`src/rtl/framebuffer_scan_reader_if.sv`:
```
// Bundle of the frame request handshake, framebuffer RAM read port and pixel stream
// used by framebuffer_scan_reader. The master side is the reader itself.
interface framebuffer_scan_reader_if;
  logic        req;
  logic        ack;
  logic        busy;
  logic        re;
  logic [15:0] raddr;
  logic [7:0]  rdata;
  logic [7:0]  gdata;
  logic [7:0]  bdata;
  logic [23:0] pix_rgb;
  logic        pix_valid;
  logic        pix_ready;
  logic        pix_sol;
  logic        pix_eof;

  modport master (
    input  req, rdata, gdata, bdata, pix_ready,
    output ack, busy, re, raddr, pix_rgb, pix_valid, pix_sol, pix_eof
  );

  modport slave (
    output req, rdata, gdata, bdata, pix_ready,
    input  ack, busy, re, raddr, pix_rgb, pix_valid, pix_sol, pix_eof
  );
endinterface

```
`src/rtl/framebuffer_scan_reader.sv`:
```
// Raster-order framebuffer reader: scans {y,x} on a req/ack handshake and streams
// RGB pixels with start-of-line / end-of-frame tags through a 2-entry skid FIFO.
module framebuffer_scan_reader #(
  parameter logic [7:0] H_LAST = 8'd255,
  parameter logic [7:0] V_LAST = 8'd255
) (
  input logic                       clk,
  input logic                       rst,
  framebuffer_scan_reader_if.master bus
);

  typedef enum logic [1:0] {StIdle, StRead, StDrain, StDone} state_e;

  state_e      state_q;
  logic [7:0]  x_q;
  logic [7:0]  y_q;
  logic        ack_q;
  logic        busy_q;

  logic        inflight_q;
  logic        tag_sol_q;
  logic        tag_eof_q;

  logic [25:0] mem_q [2];
  logic        wr_ptr_q;
  logic        rd_ptr_q;
  logic [1:0]  count_q;

  logic        push;
  logic        pop;
  logic        issue;
  logic        last_pix;
  logic [1:0]  occupancy;

  assign push     = inflight_q;
  assign pop      = (count_q != 2'd0) && bus.pix_ready;
  assign last_pix = (x_q == H_LAST) && (y_q == V_LAST);

  // A pop on this edge frees a slot for the read issued now; without that credit the
  // stream could not sustain one pixel per cycle with only two entries.
  assign occupancy = count_q + {1'b0, inflight_q} - {1'b0, pop};
  assign issue     = (state_q == StRead) && (occupancy < 2'd2);

  assign bus.re    = issue;
  assign bus.raddr = issue ? {y_q, x_q} : 16'h0000;
  assign bus.ack   = ack_q;
  assign bus.busy  = busy_q;

  assign bus.pix_valid = (count_q != 2'd0);
  assign {bus.pix_sol, bus.pix_eof, bus.pix_rgb} = mem_q[rd_ptr_q];

  always_ff @(posedge clk or posedge rst) begin
    if (rst) begin
      state_q <= StIdle;
      x_q     <= 8'd0;
      y_q     <= 8'd0;
      ack_q   <= 1'b0;
      busy_q  <= 1'b0;
    end else begin
      case (state_q)
        StIdle: begin
          if (bus.req) begin
            state_q <= StRead;
            x_q     <= 8'd0;
            y_q     <= 8'd0;
            ack_q   <= 1'b1;
            busy_q  <= 1'b1;
          end
        end
        StRead: begin
          if (issue) begin
            // Explicit compare so a full 256-wide line does not depend on 8-bit wrap.
            if (x_q == H_LAST) begin
              x_q <= 8'd0;
              y_q <= y_q + 8'd1;
            end else begin
              x_q <= x_q + 8'd1;
            end
            if (last_pix) begin
              state_q <= StDrain;
            end
          end
        end
        StDrain: begin
          if ((count_q == 2'd0) && !inflight_q) begin
            state_q <= StDone;
          end
        end
        StDone: begin
          if (!bus.req) begin
            state_q <= StIdle;
            ack_q   <= 1'b0;
            busy_q  <= 1'b0;
          end
        end
        default: begin
          state_q <= StIdle;
          ack_q   <= 1'b0;
          busy_q  <= 1'b0;
        end
      endcase
    end
  end

  always_ff @(posedge clk or posedge rst) begin
    if (rst) begin
      inflight_q <= 1'b0;
      tag_sol_q  <= 1'b0;
      tag_eof_q  <= 1'b0;
    end else begin
      inflight_q <= issue;
      if (issue) begin
        tag_sol_q <= (x_q == 8'd0);
        tag_eof_q <= last_pix;
      end
    end
  end

  always_ff @(posedge clk or posedge rst) begin
    if (rst) begin
      for (int i = 0; i < 2; i++) begin
        mem_q[i] <= '0;
      end
      wr_ptr_q <= 1'b0;
      rd_ptr_q <= 1'b0;
      count_q  <= 2'd0;
    end else begin
      if (push) begin
        mem_q[wr_ptr_q] <= {tag_sol_q, tag_eof_q, bus.rdata, bus.gdata, bus.bdata};
        wr_ptr_q        <= ~wr_ptr_q;
      end
      if (pop) begin
        rd_ptr_q <= ~rd_ptr_q;
      end
      count_q <= count_q + {1'b0, push} - {1'b0, pop};
    end
  end

  a_no_overflow: assert property (@(posedge clk) disable iff (rst) !(push && (count_q == 2'd2)))
    else $error("framebuffer_scan_reader: push into full FIFO");

endmodule
```
`src/flat_wrapper.sv`:
```
// flat-port wrapper written by rule: the top's interface ports become plain ports
module framebuffer_scan_reader_flat 
#(
  parameter logic [7:0] H_LAST = 8'd255,
  parameter logic [7:0] V_LAST = 8'd255
)
  (clk, rst, bus_req, bus_rdata, bus_gdata, bus_bdata, bus_pix_ready, bus_ack, bus_busy, bus_re, bus_raddr, bus_pix_rgb, bus_pix_valid, bus_pix_sol, bus_pix_eof);
  framebuffer_scan_reader_if bus_i ();
  input logic clk;
  input logic rst;
  input wire logic [$bits(bus_i.req)-1:0] bus_req;
  input wire logic [$bits(bus_i.rdata)-1:0] bus_rdata;
  input wire logic [$bits(bus_i.gdata)-1:0] bus_gdata;
  input wire logic [$bits(bus_i.bdata)-1:0] bus_bdata;
  input wire logic [$bits(bus_i.pix_ready)-1:0] bus_pix_ready;
  output wire logic [$bits(bus_i.ack)-1:0] bus_ack;
  output wire logic [$bits(bus_i.busy)-1:0] bus_busy;
  output wire logic [$bits(bus_i.re)-1:0] bus_re;
  output wire logic [$bits(bus_i.raddr)-1:0] bus_raddr;
  output wire logic [$bits(bus_i.pix_rgb)-1:0] bus_pix_rgb;
  output wire logic [$bits(bus_i.pix_valid)-1:0] bus_pix_valid;
  output wire logic [$bits(bus_i.pix_sol)-1:0] bus_pix_sol;
  output wire logic [$bits(bus_i.pix_eof)-1:0] bus_pix_eof;
  assign bus_i.req = bus_req;
  assign bus_i.rdata = bus_rdata;
  assign bus_i.gdata = bus_gdata;
  assign bus_i.bdata = bus_bdata;
  assign bus_i.pix_ready = bus_pix_ready;
  assign bus_ack = bus_i.ack;
  assign bus_busy = bus_i.busy;
  assign bus_re = bus_i.re;
  assign bus_raddr = bus_i.raddr;
  assign bus_pix_rgb = bus_i.pix_rgb;
  assign bus_pix_valid = bus_i.pix_valid;
  assign bus_pix_sol = bus_i.pix_sol;
  assign bus_pix_eof = bus_i.pix_eof;
  framebuffer_scan_reader #(.H_LAST(H_LAST), .V_LAST(V_LAST)) u_core (.clk(clk), .rst(rst), .bus(bus_i));
endmodule
```
`config.mk`:
```
export PLATFORM = ihp-sg13g2
export DESIGN_NAME = framebuffer_scan_reader_flat
export DESIGN_NICKNAME = d
export VERILOG_FILES = /design/src/rtl/framebuffer_scan_reader_if.sv /design/src/rtl/framebuffer_scan_reader.sv /design/src/flat_wrapper.sv
export SDC_FILE = /design/constraint.sdc
export NUM_CORES = 1
export LEC_CHECK = 0
export BUFFER_PORTS_ARGS = -buffer_cell sg13g2_buf_1
export CORE_MARGIN = 20
export CORE_UTILIZATION = 42
export DETAILED_ROUTE_END_ITERATION = 8
export PLACE_DENSITY = 0.67
export SLEW_MARGIN = 15
export SYNTH_ARGS = -nofsm -noshare
export SYNTH_HDL_FRONTEND = slang
export SYNTH_SLANG_ARGS = --single-unit
```
`constraint.sdc`:
```
create_clock -name clk -period 1.9 [get_ports clk]
set_input_delay 0.095 -clock clk [delete_from_list [all_inputs] [get_ports clk]]
set_output_delay 0.095 -clock clk [all_outputs]
set_load 0.01 [all_outputs]
```
# Yosys cells after proc, flatten, opt, wreduce, memory -nomap -nowiden
# Index checks and enable logic that the tools add are counted.
[classes]
n_lt_le_gt_ge = 4
n_addsub = 4
eq_ne = 11
bitwise_logic = 4
div = 0
mul = 0
muxes = 23
shift = 0
reduce_logical = 16
[op_table]
columns = ["op", "count"]
rows = [
  ["$mux W26", 4],
  ["$bwmux W52", 1],
  ["$mux W8", 5],
  ["$pmux W8 S2", 2],
  ["$demux W26 S1", 1],
  ["$add A8 B1 Y8 const B", 2],
  ["$eq A8 B8 Y1 const B", 2],
  ["$mux W16", 1],
  ["$mux W2", 5],
  ["$logic_not A8 Y1", 1],
  ["$pmux W2 S4", 1],
  ["$ne A2 B1 Y1 const B", 3],
  ["$ne A2 B2 Y1 const B", 3],
  ["$reduce_and A3 Y1", 2],
  ["$reduce_bool A2 Y1", 3],
  ["$logic_and A1 B1 Y1", 5],
  ["$reduce_and A5 Y1", 1],
  ["$eq A2 B2 Y1 const B", 2],
  ["$ge A2 B2 Y1 const B", 2],
  ["$logic_not A2 Y1", 2],
  ["$not A1 Y2", 2],
  ["$reduce_and A4 Y1", 1],
  ["$add A2 B1 Y2", 1],
  ["$eq A2 B1 Y1 const B", 1],
  ["7 further kinds", 9],
]
[word_totals]
register_bits = 78
wordCells = 74
mem_bits_ro = 0
inputBits = 28
mem_bits_rw = 0
out_inout_bits = 46
memories = 0
latch_bits = 0

# Depth between registers and ports, before layout
# Gate-level depths: netlist of the first run.
[depth]
depth_word = 7
mapped_depth = 8
depth_no_buf = 6

# Worst setup path before layout of the first run
# No wires, ideal clock.
[synth_path]
path_kind = "register to register"
startpoint = "register u_core.count_q[0]"
endpoint = "register u_core.x_q[1]"
period_less_slack_ps = 1171
slack_ps = 729
arrival_time_ps = 1049
required_time_ps = 1778
path_buffers = 0
setup_ps = 122
stages_incl_launch_ff = 7
cell_sequence = "dfrbpq_1 -> nor2b_1 -> mux2_1 -> o21ai_1 -> inv_2 -> a21o_1 -> mux2_1"
[synth_via]
elab_chain_cells = 7
word_cells_on_any_way = 8
classes_between = "add/sub (2); order compare (1); eq/ne (1); reduce/logical (4)"
[synth_rtl]
columns = ["element", "line", "text"]
rows = [
  ["start: declaration", "framebuffer_scan_reader.sv:27", "logic [1:0] count_q;"],
  ["start signal: assignment", "framebuffer_scan_reader.sv:135", "count_q <= count_q + {1'b0, push} - {1'b0, pop};"],
  ["parallel branches: the longest is 2 deep, another holds $add A2 B1 Y2", "--", ""],
  ["$sub A2 B1 Y2 *", "framebuffer_scan_reader.sv:41", "assign occupancy = count_q + {1'b0, inflight_q} - {1'b0, pop};"],
  ["$lt A2 B2 Y1 *", "framebuffer_scan_reader.sv:42", "assign issue = (state_q == StRead) && (occupancy < 2'd2);"],
  ["$logic_and A1 B1 Y1 *", "framebuffer_scan_reader.sv:42", ""],
  ["$ne A2 B1 Y1 (no source line) *", "--", ""],
  ["$reduce_and A3 Y1 (no source line) *", "--", ""],
  ["end signal: assignment", "framebuffer_scan_reader.sv:77", "x_q <= x_q + 8'd1;"],
  ["end: declaration", "framebuffer_scan_reader.sv:15", "logic [7:0] x_q;"],
]
# Mark *: on every way between the ends.
# A chain may end at the register's enable or synchronous reset.

# Worst setup path in the final report of the first run
[layout_path]
startpoint = "input bus_pix_ready"
endpoint = "output bus_raddr[11]"
[layout_via]
elab_chain_cells = 5
[layout_rtl]
columns = ["element", "line", "text"]
rows = [
  ["start: declaration", "flat_wrapper.sv:15", "input wire logic [$bits(bus_i.pix_ready)-1:0] bus_pix_ready;"],
  ["$logic_and A1 B1 Y1", "framebuffer_scan_reader.sv:36", "assign pop = (count_q != 2'd0) && bus.pix_ready;"],
  ["$sub A2 B1 Y2", "framebuffer_scan_reader.sv:41", ""],
  ["$lt A2 B2 Y1", "framebuffer_scan_reader.sv:42", ""],
  ["$logic_and A1 B1 Y1", "framebuffer_scan_reader.sv:42", ""],
  ["$mux W16", "framebuffer_scan_reader.sv:45", "assign bus.raddr = issue ? {y_q, x_q} : 16'h0000;"],
  ["end: declaration", "flat_wrapper.sv:19", "output wire logic [$bits(bus_i.raddr)-1:0] bus_raddr;"],
]
# No other way between the ends.

==> summary.md, run 1 <==
| Metric | Value |
|---|---|
| Status | complete, but fails checks |
| Violated checks | fanout limit |
| Switching pwr | 0.001631 W |
| Largest area contributor in the netlist | dfrbpq_1 |
| Die Span Y | 166.1 µm |
| RSZ-0062 raised after global routing | false |
| Io pins | 74 |
| Worst setup margin | 0.2218 ns |
| Post-synth top area share | 57.18% |
| Clock latency on the worst-skew pair | 0.33 ns |
| First-pass GRT wire length | 19500 µm |
| HPWL after DPL | 9025 µm |
| Syn Std Cell Area | 6682 µm² |
| Root Driver | buf_4 |
| Worst clock skew | 0.002541 ns |
| WL/cell | 26.50 µm |
| Most numerous cell in the Yosys netlist | dfrbpq_1 |
| Seq/Total Area, Yosys | 57.18% |
| Multi-input gate area | 2629 µm² |
| Maximum VDD drop | 8.599 mV |
| Final Power | 0.006564 W |
| Crit path required time | 1.80 ns |
| Clock transition at path regs | 0.03 ns |
| CTS buffer count | 17 |
| Starting Density | 43.93% |
| Total global routing overflow | 0 |
| Cells after Synth | 323 |
| Slowest cell on the critical path | dlygate4sd3_1 |
| Hold Crit Class | in2reg |
| Final Net Count | 482 |
| Yosys warning count | 1 |
| R2R Path Start | u_core.count_q[0] |
| Routed WL | 12030 µm |
| Post-DP Area | 7303 µm² |
| # diodes | 0 |
| Pre-CTS worst setup slack | 0.5015 ns |
| Fmax | 595.9 MHz |
| Hold EP | u_core.bus.ack |
| Routed vias | 2723 |
| Post-route DRC violation count | 0 |
| Clock tree buffer depth | 2 |
| Most frequent cells after synthesis | dfrbpq_1, mux2_1, o21ai_1 |
| Int Power | 0.004932 W |
| Max-slew headroom | 84.82% |
| Worst reg-to-reg setup slack | 0.47 ns |
| Reg power frac | 52.0% |
| Largest stage delay on the critical path | 0.36 ns |
| Synth area leaders | dfrbpq_1, mux2_1, o21ai_1 |
| Port Buffers | 73 |
| Antenna-violating nets left | 0 |
| Synth Area per Inst | 20.69 µm² |
| Max-fanout violation count | 1 |
| Synthesized flop and latch total | 78 |
| Number of global-route vias before repair | 2973 |
| Top_reg_cell synth | dfrbpq_1 |
| Worst R2R End | u_core.y_q[7] |
| Largest net degree at the start of global routing | 17 |
| Storage cell area | 3821 µm² |
| Critical-path cell list | dlygate4sd3_1 > buf_1 > nor2b_1 > mux2_1 > o21ai_1 > buf_1 > buf_1 > nor2_1 > buf_1 |
| Switching share of total power | 24.85% |
| Core area | 15210 µm² |
| Max-slew violations | 0 |
| Final Hold Vio Count | 0 |
| Logic pwr share | 32.2% |
| Via density per instance | 5.998 |
| Share of layout cells above drive strength 1 | 4.405% |
| Setup Viol. Count Final | 0 |
| Routed length on Metal4 | 43 µm |
| Power density cells | 808.9 nW/µm² |
| Crit path max-delay family | buffers and inverters |
| Hold Path Depth | 3 |
| Maxcap violations | 0 |
| Routed wl Metal3 | 5623 µm |
| Crit path max fanout | 8 |
| CP Class | in2out |
| CP endpoint kind | output pin |
| Tap cells | 0 |
| Layout area overhead | 21.42% |
| Clk pwr share | 15.8% |
| Hold Slack | 0.02955 ns |
| Die area | 27600 µm² |
| Most frequent CP cell | buf_1 |
| Cells on worst reg2reg path | 7 |
| Leak pwr | 500.1 nW |
| Yosys cell types | 29 |
| DRT iter0 DRCs | 90 |
| Design Area, Final | 8114 µm² |
| Min Clock Period, post-route | 1.678 ns |
| Layout fillers | 810 |
| WP buf/inv | 5 |
| CTS tree | done |
| Placer Congestion | 0.5466 |
| CTS H-Tree Depth | 4 |
| Clock sink total | 78 |
| Die W | 166.1 µm |
| Fin crit share | 88.33% |
| # rows | 32 |
| Initial antenna violation count | 0 |
| Final TNS setup | 0 ns |
| DRT Pass-1 Iters | 4 |
| Hold path start | bus_req |
| Worst Path Arrival | 1.58 ns |
| All-layer global routing usage | 6.194% |
| Critical Path Start Type | input pin |
| Slew @ Worst Pin | 0.3807 ns |
| Total setup buffers inserted after CTS | 0 |
| Syn nets | 351 |
| DRT Metal2 WL | 6365 µm |
[power groups by stage]
stage                     Sequential, W  Clock (W)  Combinational (W)
after detailed placement        0.00344          0            0.00211
after global routing            0.00347    0.00113            0.00234
after floorplan                 0.00334          0            0.00153
after CTS                       0.00342    0.00106            0.00217
final                           0.00341    0.00104            0.00211
after global placement          0.00341          0            0.00210
[cell usage in the layout (no fill, tap or decap), types with 3 or more instances in the layout]
cell / netlist / layout
buf_8: 0 / 16
a21oi_1: 12 / 12
dlygate4sd3_1: 0 / 25
nor2_1: 23 / 23
nand2b_1: 6 / 6
dfrbpq_1: 78 / 78
nand3_1: 7 / 7
and4_1: 3 / 3
buf_1: 13 / 103
mux2_1: 77 / 77
and2_1: 11 / 11
inv_1: 18 / 20
a22oi_1: 8 / 8
a21o_1: 4 / 4
nand2_1: 16 / 16
o21ai_1: 26 / 26
[worst reg2reg max path: cells and delay by family (launching register included)]
family	cells	stage delay (ns)
compound gates	3	0.35
buf+inv	2	0.36
flops	1	0.19
mux	1	0.22
simple gates	1	0.18
[final cells by class]
class / instances / area share (%)
multi-input combinational: 210 / 32.40
clock buffer: 17 / 4.830
clock inverter: 2 / 0.1342
sequential: 78 / 47.09
inverter: 19 / 1.297
timing repair buffer: 128 / 14.24
[flip-flops by register name (all words and copies together), names as in the netlist, 2 cells and up]
signal	count
u_core.count_q	2
u_core.state_q	2
u_core.y_q	8
u_core.x_q	8
u_core.mem_q	52
[how the worst max path moves through the flow]
stage	start	endpoint	cells past startpoint
global route	u_core.count_q[0]	bus_raddr[15]	7
finish	bus_pix_ready	bus_raddr[11]	9
global placement	u_core.count_q[0]	u_core.y_q[7]	7
detailed placement	u_core.count_q[0]	u_core.y_q[7]	7
CTS	u_core.count_q[0]	bus_raddr[11]	7
floorplan	rst	u_core.bus.ack	1
[cells by family after synthesis]
family          synth area share, %
simple gates                  9.911
compound gates                7.870
mux                           20.91
flops                         57.18
buf+inv                       3.476
xor+xnor                     0.6517
[metrics by stage]
step,cells,utilization [%]
floorplan,323,-
global placement,410,48.01
detailed placement,410,48.01
CTS,454,53.34
global route,454,53.34
finish,454,53.34
[per-layer routing]
metal	vias to the layer above	global-route usage [%]	part of all wire, %
Metal2	1255	14.99	53
Metal1	1458	-	-
Metal3	10	10.31	47
Metal4	0	0	0.36
Metal5	-	0	0
[repair_timing]
item,4_1_cts,5_1_grt
hold buffers,25,0
resized for setup,0,0
endpoints found under the hold margin,48,0
Note: power is estimated with default switching activity, not from simulation.
==> run 2, diff against run 1 <==
--- a/config.mk
+++ b/config.mk
@@ -9,7 +9,7 @@
 export CORE_MARGIN = 20
 export CORE_UTILIZATION = 42
 export DETAILED_ROUTE_END_ITERATION = 8
-export PLACE_DENSITY = 0.67
+export PLACE_DENSITY = 0.7
 export SLEW_MARGIN = 15
 export SYNTH_ARGS = -nofsm -noshare
 export SYNTH_HDL_FRONTEND = slang
==> constraint.sdc (replaced) <==
create_clock -name clk -period 1.5 [get_ports clk]
set_input_delay 0.075 -clock clk [delete_from_list [all_inputs] [get_ports clk]]
set_output_delay 0.075 -clock clk [all_outputs]
set_load 0.01 [all_outputs]
==> run 2 against run 1 <==
Net effect: the flow still finishes with violations (fanout limit); largest cell class unchanged; global-route usage is 0.13 points higher; combinational power is 35% higher; non-clock buffer count is 16 higher; die area stayed put; register-to-register slack worse by 0.28 ns; setup slack worse by 0.14 ns; cell area is 2.4% higher; total power is 30% higher.
==> summary.md, run 2 (synthesized netlist as in run 1, its figures left out) <==
| Metric | Value |
|---|---|
| Antenna-violating nets left | 0 |
| Max-slew violations | 0 |
| CTS buffer count | 17 |
| Leak pwr | 490.0 nW |
| Clock latency on the worst-skew pair | 0.33 ns |
| Hold Path Depth | 1 |
| Worst reg-to-reg setup slack | 0.19 ns |
| Io pins | 74 |
| Largest stage delay on the critical path | 0.20 ns |
| Fmax | 702.8 MHz |
| Slowest cell on the critical path | mux2_1 |
| Critical Path Start Type | flop |
| R2R Path Start | u_core.count_q[0] |
| Placer Congestion | 0.5490 |
| Switching pwr | 0.002135 W |
| CP Class | reg2out |
| Maxcap violations | 0 |
| Max reg flops | 52 |
| HPWL after DPL | 9092 µm |
| Total global routing overflow | 0 |
| Clock sink total | 78 |
| Hold Crit Class | reg2reg |
| Worst Path Arrival | 1.35 ns |
| Core area | 15210 µm² |
| Final Hold Vio Count | 0 |
| Hold EP | u_core.wr_ptr_q |
| Die Span Y | 166.1 µm |
| Most common cell after layout, fill and taps aside | buf_1 |
| Root Driver | buf_4 |
| Layout fillers | 802 |
| Reg with most FFs | u_core.mem_q |
| Worst clock skew | 0.004640 ns |
| Port Buffers | 73 |
| Die W | 166.1 µm |
| Status | complete, but fails checks |
| Reg power frac | 50.8% |
| Post-route DRC violation count | 0 |
| Clock tree buffer depth | 2 |
| Violated checks | fanout limit |
| Routed WL | 12430 µm |
| DRT Pass-1 Iters | 4 |
| Int Power | 0.006383 W |
| Routed vias | 2816 |
| Largest net degree at the start of global routing | 17 |
| RSZ-0062 raised after global routing | true |
| Clk pwr share | 15.7% |
| WL/cell | 26.46 µm |
| Tap cells | 0 |
| CTS H-Tree Depth | 4 |
| Hold path start | u_core.wr_ptr_q |
| Crit path required time | 1.42 ns |
| CTS tree | done |
| Cells on worst reg2reg path | 6 |
| Setup Viol. Count Final | 0 |
| Final Net Count | 498 |
| All-layer global routing usage | 6.328% |
| Logic pwr share | 33.5% |
| Worst R2R End | u_core.x_q[1] |
| Commonest cells after routing, fill and taps aside | buf_1, mux2_1, dfrbpq_1 |
| Critical-path cell list | nor2b_2 > mux2_1 > o21ai_1 > buf_2 > buf_4 > nor2_1 > buf_2 |
| Die area | 27600 µm² |
| Initial antenna violation count | 0 |
| First-pass GRT wire length | 20060 µm |
| Worst setup margin | 0.07710 ns |
| Most frequent CP cell | buf_2 |
| Slew @ Worst Pin | 0.3652 ns |
| DRT iter0 DRCs | 78 |
| # diodes | 0 |
| Switching share of total power | 25.06% |
| Pre-CTS worst setup slack | 0.1221 ns |
| Clock transition at path regs | 0.03 ns |
| Via density per instance | 5.991 |
| Crit path max fanout | 8 |
| Fin crit share | 94.86% |
| Placed insts | 417 |
| Number of global-route vias before repair | 3086 |
| CP endpoint kind | output pin |
| Max-slew headroom | 85.43% |
| Maximum VDD drop | 14.75 mV |
| Power density cells | 1025 nW/µm² |
| Layout area overhead | 24.38% |
| # rows | 32 |
| Top flop regs | u_core.mem_q: 52 flops, u_core.x_q: 8 flops, u_core.y_q: 8 flops |
| Min Clock Period, post-route | 1.423 ns |
| Starting Density | 43.93% |
| Max-fanout violation count | 1 |
| Non-filler cells, final | 470 |
| Final Util | 54.64% |
| Share of layout cells above drive strength 1 | 7.872% |
==> run 2: cell count changes in the layout (fill, tap and decap cells not counted), moves of 2 or more <==
cell           delta
buf_2             +8
dfrbpq_2          +3
dlygate4sd3_1     +2
dfrbpq_1          -3
buf_4             +3
buf_1             +2
==> run 2: repair_timing <==
item                       4_1_cts  5_1_grt
hold buffers                    27        0
resized for setup                4       13
setup endpoints to repair       15       16
setup buffers                    4        3
pin swaps                        1        1
hold endpoints to repair        51        0
==> run 2: worst max path at each step <==
stage | start | to
4_1_cts | u_core.count_q[0] | bus_raddr[15]
3_3_place_gp | u_core.count_q[0] | u_core.x_q[1]
3_5_place_dp | u_core.count_q[0] | u_core.x_q[1]
5_1_grt | u_core.count_q[0] | bus_raddr[0]
6_report | u_core.count_q[0] | bus_raddr[15]
2_1_floorplan | u_core.count_q[0] | u_core.x_q[1]
==> run 2: per-layer routing <==
metal	vias to the layer above	track usage, %	wire (µm)
Metal1	1486	-	-
Metal2	1302	15.38	6772
Metal3	28	10.49	5565
Metal4	0	0	96
Metal5	-	0	0
==> run 2: power by group through the flow <==
stage	registers (W)	clock network [W]	logic [W]
final	0.00433	0.00134	0.00285
after global routing	0.00440	0.00144	0.00313
after CTS	0.00433	0.00137	0.00285
after detailed placement	0.00435	0	0.00273
after global placement	0.00431	0	0.00271
after floorplan	0.00423	0	0.00194
==> run 2: worst max-delay path, delay by kind of cell, from the launching register on <==
family / cells / cell delay, ns
simple gates: 2 / 0.18
compound gates: 1 / 0.14
mux: 1 / 0.20
flops: 1 / 0.19
buf+inv: 3 / 0.32
==> run 2: cell type report <==
cell class / count / area [µm²] / area share [%]
clock inverter: 2 / 10.89 / 0.1310
timing repair buffer: 144 / 1343 / 16.15
inverter: 19 / 107.1 / 1.288
sequential: 78 / 3827 / 46.04
clock buffer: 17 / 391.9 / 4.715
multi-input combinational: 210 / 2633 / 31.67
==> run 2: metrics by stage <==
step	TNS [ns]	hold slack, ns	total power (W)	cell area, µm²
after floorplan	0	0.1897	0.006173	6684
after global placement	0	0.2673	0.007020	7372
after detailed placement	0	0.2715	0.007089	7372
after CTS	0	0.2811	0.008547	8256
after global routing	-0.1068	0.2888	0.008980	8312
final	0	0.2829	0.008518	8312
==> run 3, diff against run 2 <==
--- a/config.mk
+++ b/config.mk
@@ -5,6 +5,7 @@
 export SDC_FILE = /design/constraint.sdc
 export NUM_CORES = 1
 export LEC_CHECK = 0
+export ABC_AREA = 1
 export BUFFER_PORTS_ARGS = -buffer_cell sg13g2_buf_1
 export CORE_MARGIN = 20
 export CORE_UTILIZATION = 42
@@ -14,3 +15,4 @@
 export SYNTH_ARGS = -nofsm -noshare
 export SYNTH_HDL_FRONTEND = slang
 export SYNTH_SLANG_ARGS = --single-unit
+export TNS_END_PERCENT = 5
==> constraint.sdc (replaced) <==
create_clock -name clk -period 1.5 [get_ports clk]
set_input_delay 0.225 -clock clk [delete_from_list [all_inputs] [get_ports clk]]
set_output_delay 0.225 -clock clk [all_outputs]
set_load 0.01 [all_outputs]
==> run 3 against run 2 <==
Net effect: core utilization decreased by 2.0 points; count of clock-buffer cells in the layout unchanged; sequential share of layout area decreased by 0.39 points; sequential cell count unchanged; critical path type unchanged; the run ends with fanout limit, setup timing unresolved; register-to-register slack got worse by 0.25 ns; first-iteration DRC count increased by 96%.
==> summary.md, run 3 <==
| Metric | Value |
|---|---|
| Placed insts | 527 |
| Max-fanout violation count | 1 |
| Tap cells | 0 |
| Synthesized flop and latch total | 78 |
| Worst Path Arrival | 1.42 ns |
| Routed length on Metal4 | 289 µm |
| Die area | 28210 µm² |
| Largest net degree at the start of global routing | 17 |
| Non-filler cells, final | 573 |
| Starting Density | 43.18% |
| Slew @ Worst Pin | 0.2230 ns |
| Layout area overhead | 21.90% |
| Global routing usage on Metal4 | 0.3556% |
| Crit path max fanout | 8 |
| Clock sink total | 78 |
| Clock latency on the worst-skew pair | 0.33 ns |
| First-pass GRT wire length | 20280 µm |
| Root Driver | buf_4 |
| Hold Slack | 0.07717 ns |
| DRT iter0 DRCs | 153 |
| DRT Metal2 WL | 6732 µm |
| Share of layout cells above drive strength 1 | 14.83% |
| Min Clock Period, post-route | 1.649 ns |
| Violated checks | fanout limit, setup timing |
| Hold Crit Class | in2reg |
| Via density per instance | 5.620 |
| Routed wl Metal3 | 5679 µm |
| Port Buffers | 73 |
| Commonest cells after routing, fill and taps aside | buf_1, nand2_1, dfrbpq_1 |
| Total global routing overflow | 0 |
| # rows | 33 |
| Final Util | 52.63% |
| Syn Std Cell Area | 6877 µm² |
| Post-DP Area | 7619 µm² |
| Crit path max-delay family | simple AND/OR/NAND/NOR gates |
| Number of global-route vias before repair | 3315 |
| Yosys warning count | 1 |
| Design Area, Final | 8383 µm² |
| Metal3 usage | 9.802% |
| Gr busiest metal | Metal2 |
| Fin crit share | 109.9% |
| Top flop regs | u_core.mem_q: 52 flops, u_core.x_q: 8 flops, u_core.y_q: 8 flops |
| RSZ-0062 raised after global routing | true |
| Post-route DRC violation count | 0 |
| Status | complete, but fails checks |
| Post-synth top area share | 55.57% |
| Metal2 usage | 15.55% |
| Storage cell area | 3827 µm² |
| Maxcap violations | 0 |
| Worst clock skew | 0.006080 ns |
| Multi-input gate area | 2651 µm² |
| Cells after Synth | 430 |
| Worst setup margin | -0.1491 ns |
| Seq/Total Area, Yosys | 55.57% |
| Routed WL | 12700 µm |
| Syn nets | 458 |
| Critical-path cell list | nor2_2 > nor2b_2 > buf_2 > nand2_2 > nand2_1 > nand2_1 > nand2_2 > nand3_1 > buf_8 > buf_8 > nor2b_1 > buf_2 |
| Die Span Y | 168.0 µm |
| Setup Viol. Count Final | 18 |
| Fmax | 606.4 MHz |
| Clock tree buffer depth | 2 |
| Hold-fix buffers, CTS | 0 |
| # diodes | 0 |
| Crit path required time | 1.27 ns |
| CP Class | reg2out |
| Max-slew headroom | 91.10% |
| HPWL after DPL | 9473 µm |
| Reg with most FFs | u_core.mem_q |
| Synth Area per Inst | 15.99 µm² |
| Maximum VDD drop | 11.17 mV |
| Yosys cell types | 23 |
| Max-slew violations | 0 |
| CTS tree | done |
| Initial antenna violation count | 0 |
| All-layer global routing usage | 6.246% |
| Largest stage delay on the critical path | 0.20 ns |
| Final Net Count | 601 |
| WP buf/inv | 4 |
| Clock transition at path regs | 0.03 ns |
| Die W | 168.0 µm |
| Leak pwr | 509.3 nW |
| Power density cells | 1002 nW/µm² |
| CTS H-Tree Depth | 4 |
| Placer Congestion | 0.5125 |
| Max reg flops | 52 |
| Routed vias | 3220 |
| Largest area contributor in the netlist | dfrbpq_1 |
| Top_reg_cell synth | dfrbpq_1 |
| WL/cell | 22.17 µm |
| Slowest cell on the critical path | dfrbpq_2 |
| DRT Pass-1 Iters | 4 |
| Antenna-violating nets left | 0 |
| Critical Path Start Type | flop |
| CP endpoint kind | output pin |
| Most common cell after layout, fill and taps aside | buf_1 |
| Io pins | 74 |
| Synth area leaders | dfrbpq_1, nand2_1, o21ai_1 |
| Hold path start | bus_rdata[3] |
| Layout fillers | 949 |
| CTS buffer count | 17 |
| Most frequent cells after synthesis | nand2_1, dfrbpq_1, o21ai_1 |
| Most numerous cell in the Yosys netlist | nand2_1 |
| Core area | 15930 µm² |
| Final Hold Vio Count | 0 |
| Worst setup path start | u_core.count_q[0] |
| R2R Path Start | u_core.count_q[0] |
run 3: repair_timing:
item | CTS | global route
setup endpoints to repair | 17 | 34
pin swaps | 3 | 4
setup buffers | 23 | 7
cloned | 0 | 0
resized for setup | 27 | 19
run 3: layout make-up:
cell class	instances	share of cell area, %
sequential	78	45.65
clock inverter	2	0.1299
inverter	53	3.528
multi-input combinational	278	31.62
clock buffer	17	4.675
timing repair buffer	145	14.39
run 3: metal layers:
metal	vias up	part of all wire (%)
Metal1	1721	-
Metal5	-	0
Metal3	52	45
Metal2	1447	53
Metal4	0	2.3
run 3: cells by family (layout without fill, tap and decap cells):
kind of cell	count (synthesis)	count (layout)	synth area share (%)
flops	78	78	55.57
compound gates	74	74	9.842
simple gates	176	176	20.69
mux	26	26	6.860
buf+inv	74	217	6.623
xor+xnor	2	2	0.4222
run 3: power breakdown:
group | switching [W] | internal, W | total, W
sequential | 0.000314 | 0.00403 | 0.00434
combinational | 0.00145 | 0.00127 | 0.00272
clock | 0.000526 | 0.000807 | 0.00133
run 3: per-stage QoR:
| step | worst slack (ns) | TNS [ns] | total power (W) |
|---|---|---|---|
| 2_1_floorplan | 0.3351 | 0 | 0.005937 |
| 3_3_place_gp | 0.1542 | 0 | 0.006762 |
| 3_5_place_dp | 0.1104 | 0 | 0.006825 |
| 4_1_cts | -0.08357 | -1.222 | 0.008359 |
| 5_1_grt | -0.2496 | -4.194 | 0.008905 |
| 6_report | -0.1491 | -2.356 | 0.008400 |
run 3: worst paths after layout:
| path | end | slack [ns] | cells past startpoint |
|---|---|---|---|
| min | u_core.mem_q[19] | 0.08 | 3 |
| max | bus_raddr[4] | -0.15 | 12 |
| min in group asynchronous | u_core.mem_q[2] | 0.27 | 3 |
| max in group asynchronous | u_core.mem_q[21] | 0.92 | 4 |
| max reg2reg | u_core.rd_ptr_q | -0.06 | 17 |
| min reg2reg | u_core.mem_q[12] | 0.29 | 2 |
run 3: worst reg2reg max path, delay by kind of cell (launching register included):
| family | cells | stage delay [ns] |
|---|---|---|
| flip-flops | 1 | 0.20 |
| AND/OR/NAND/NOR | 2 | 0.14 |
| XOR/XNOR | 1 | 0.09 |
| buffers and inverters | 14 | 1.00 |
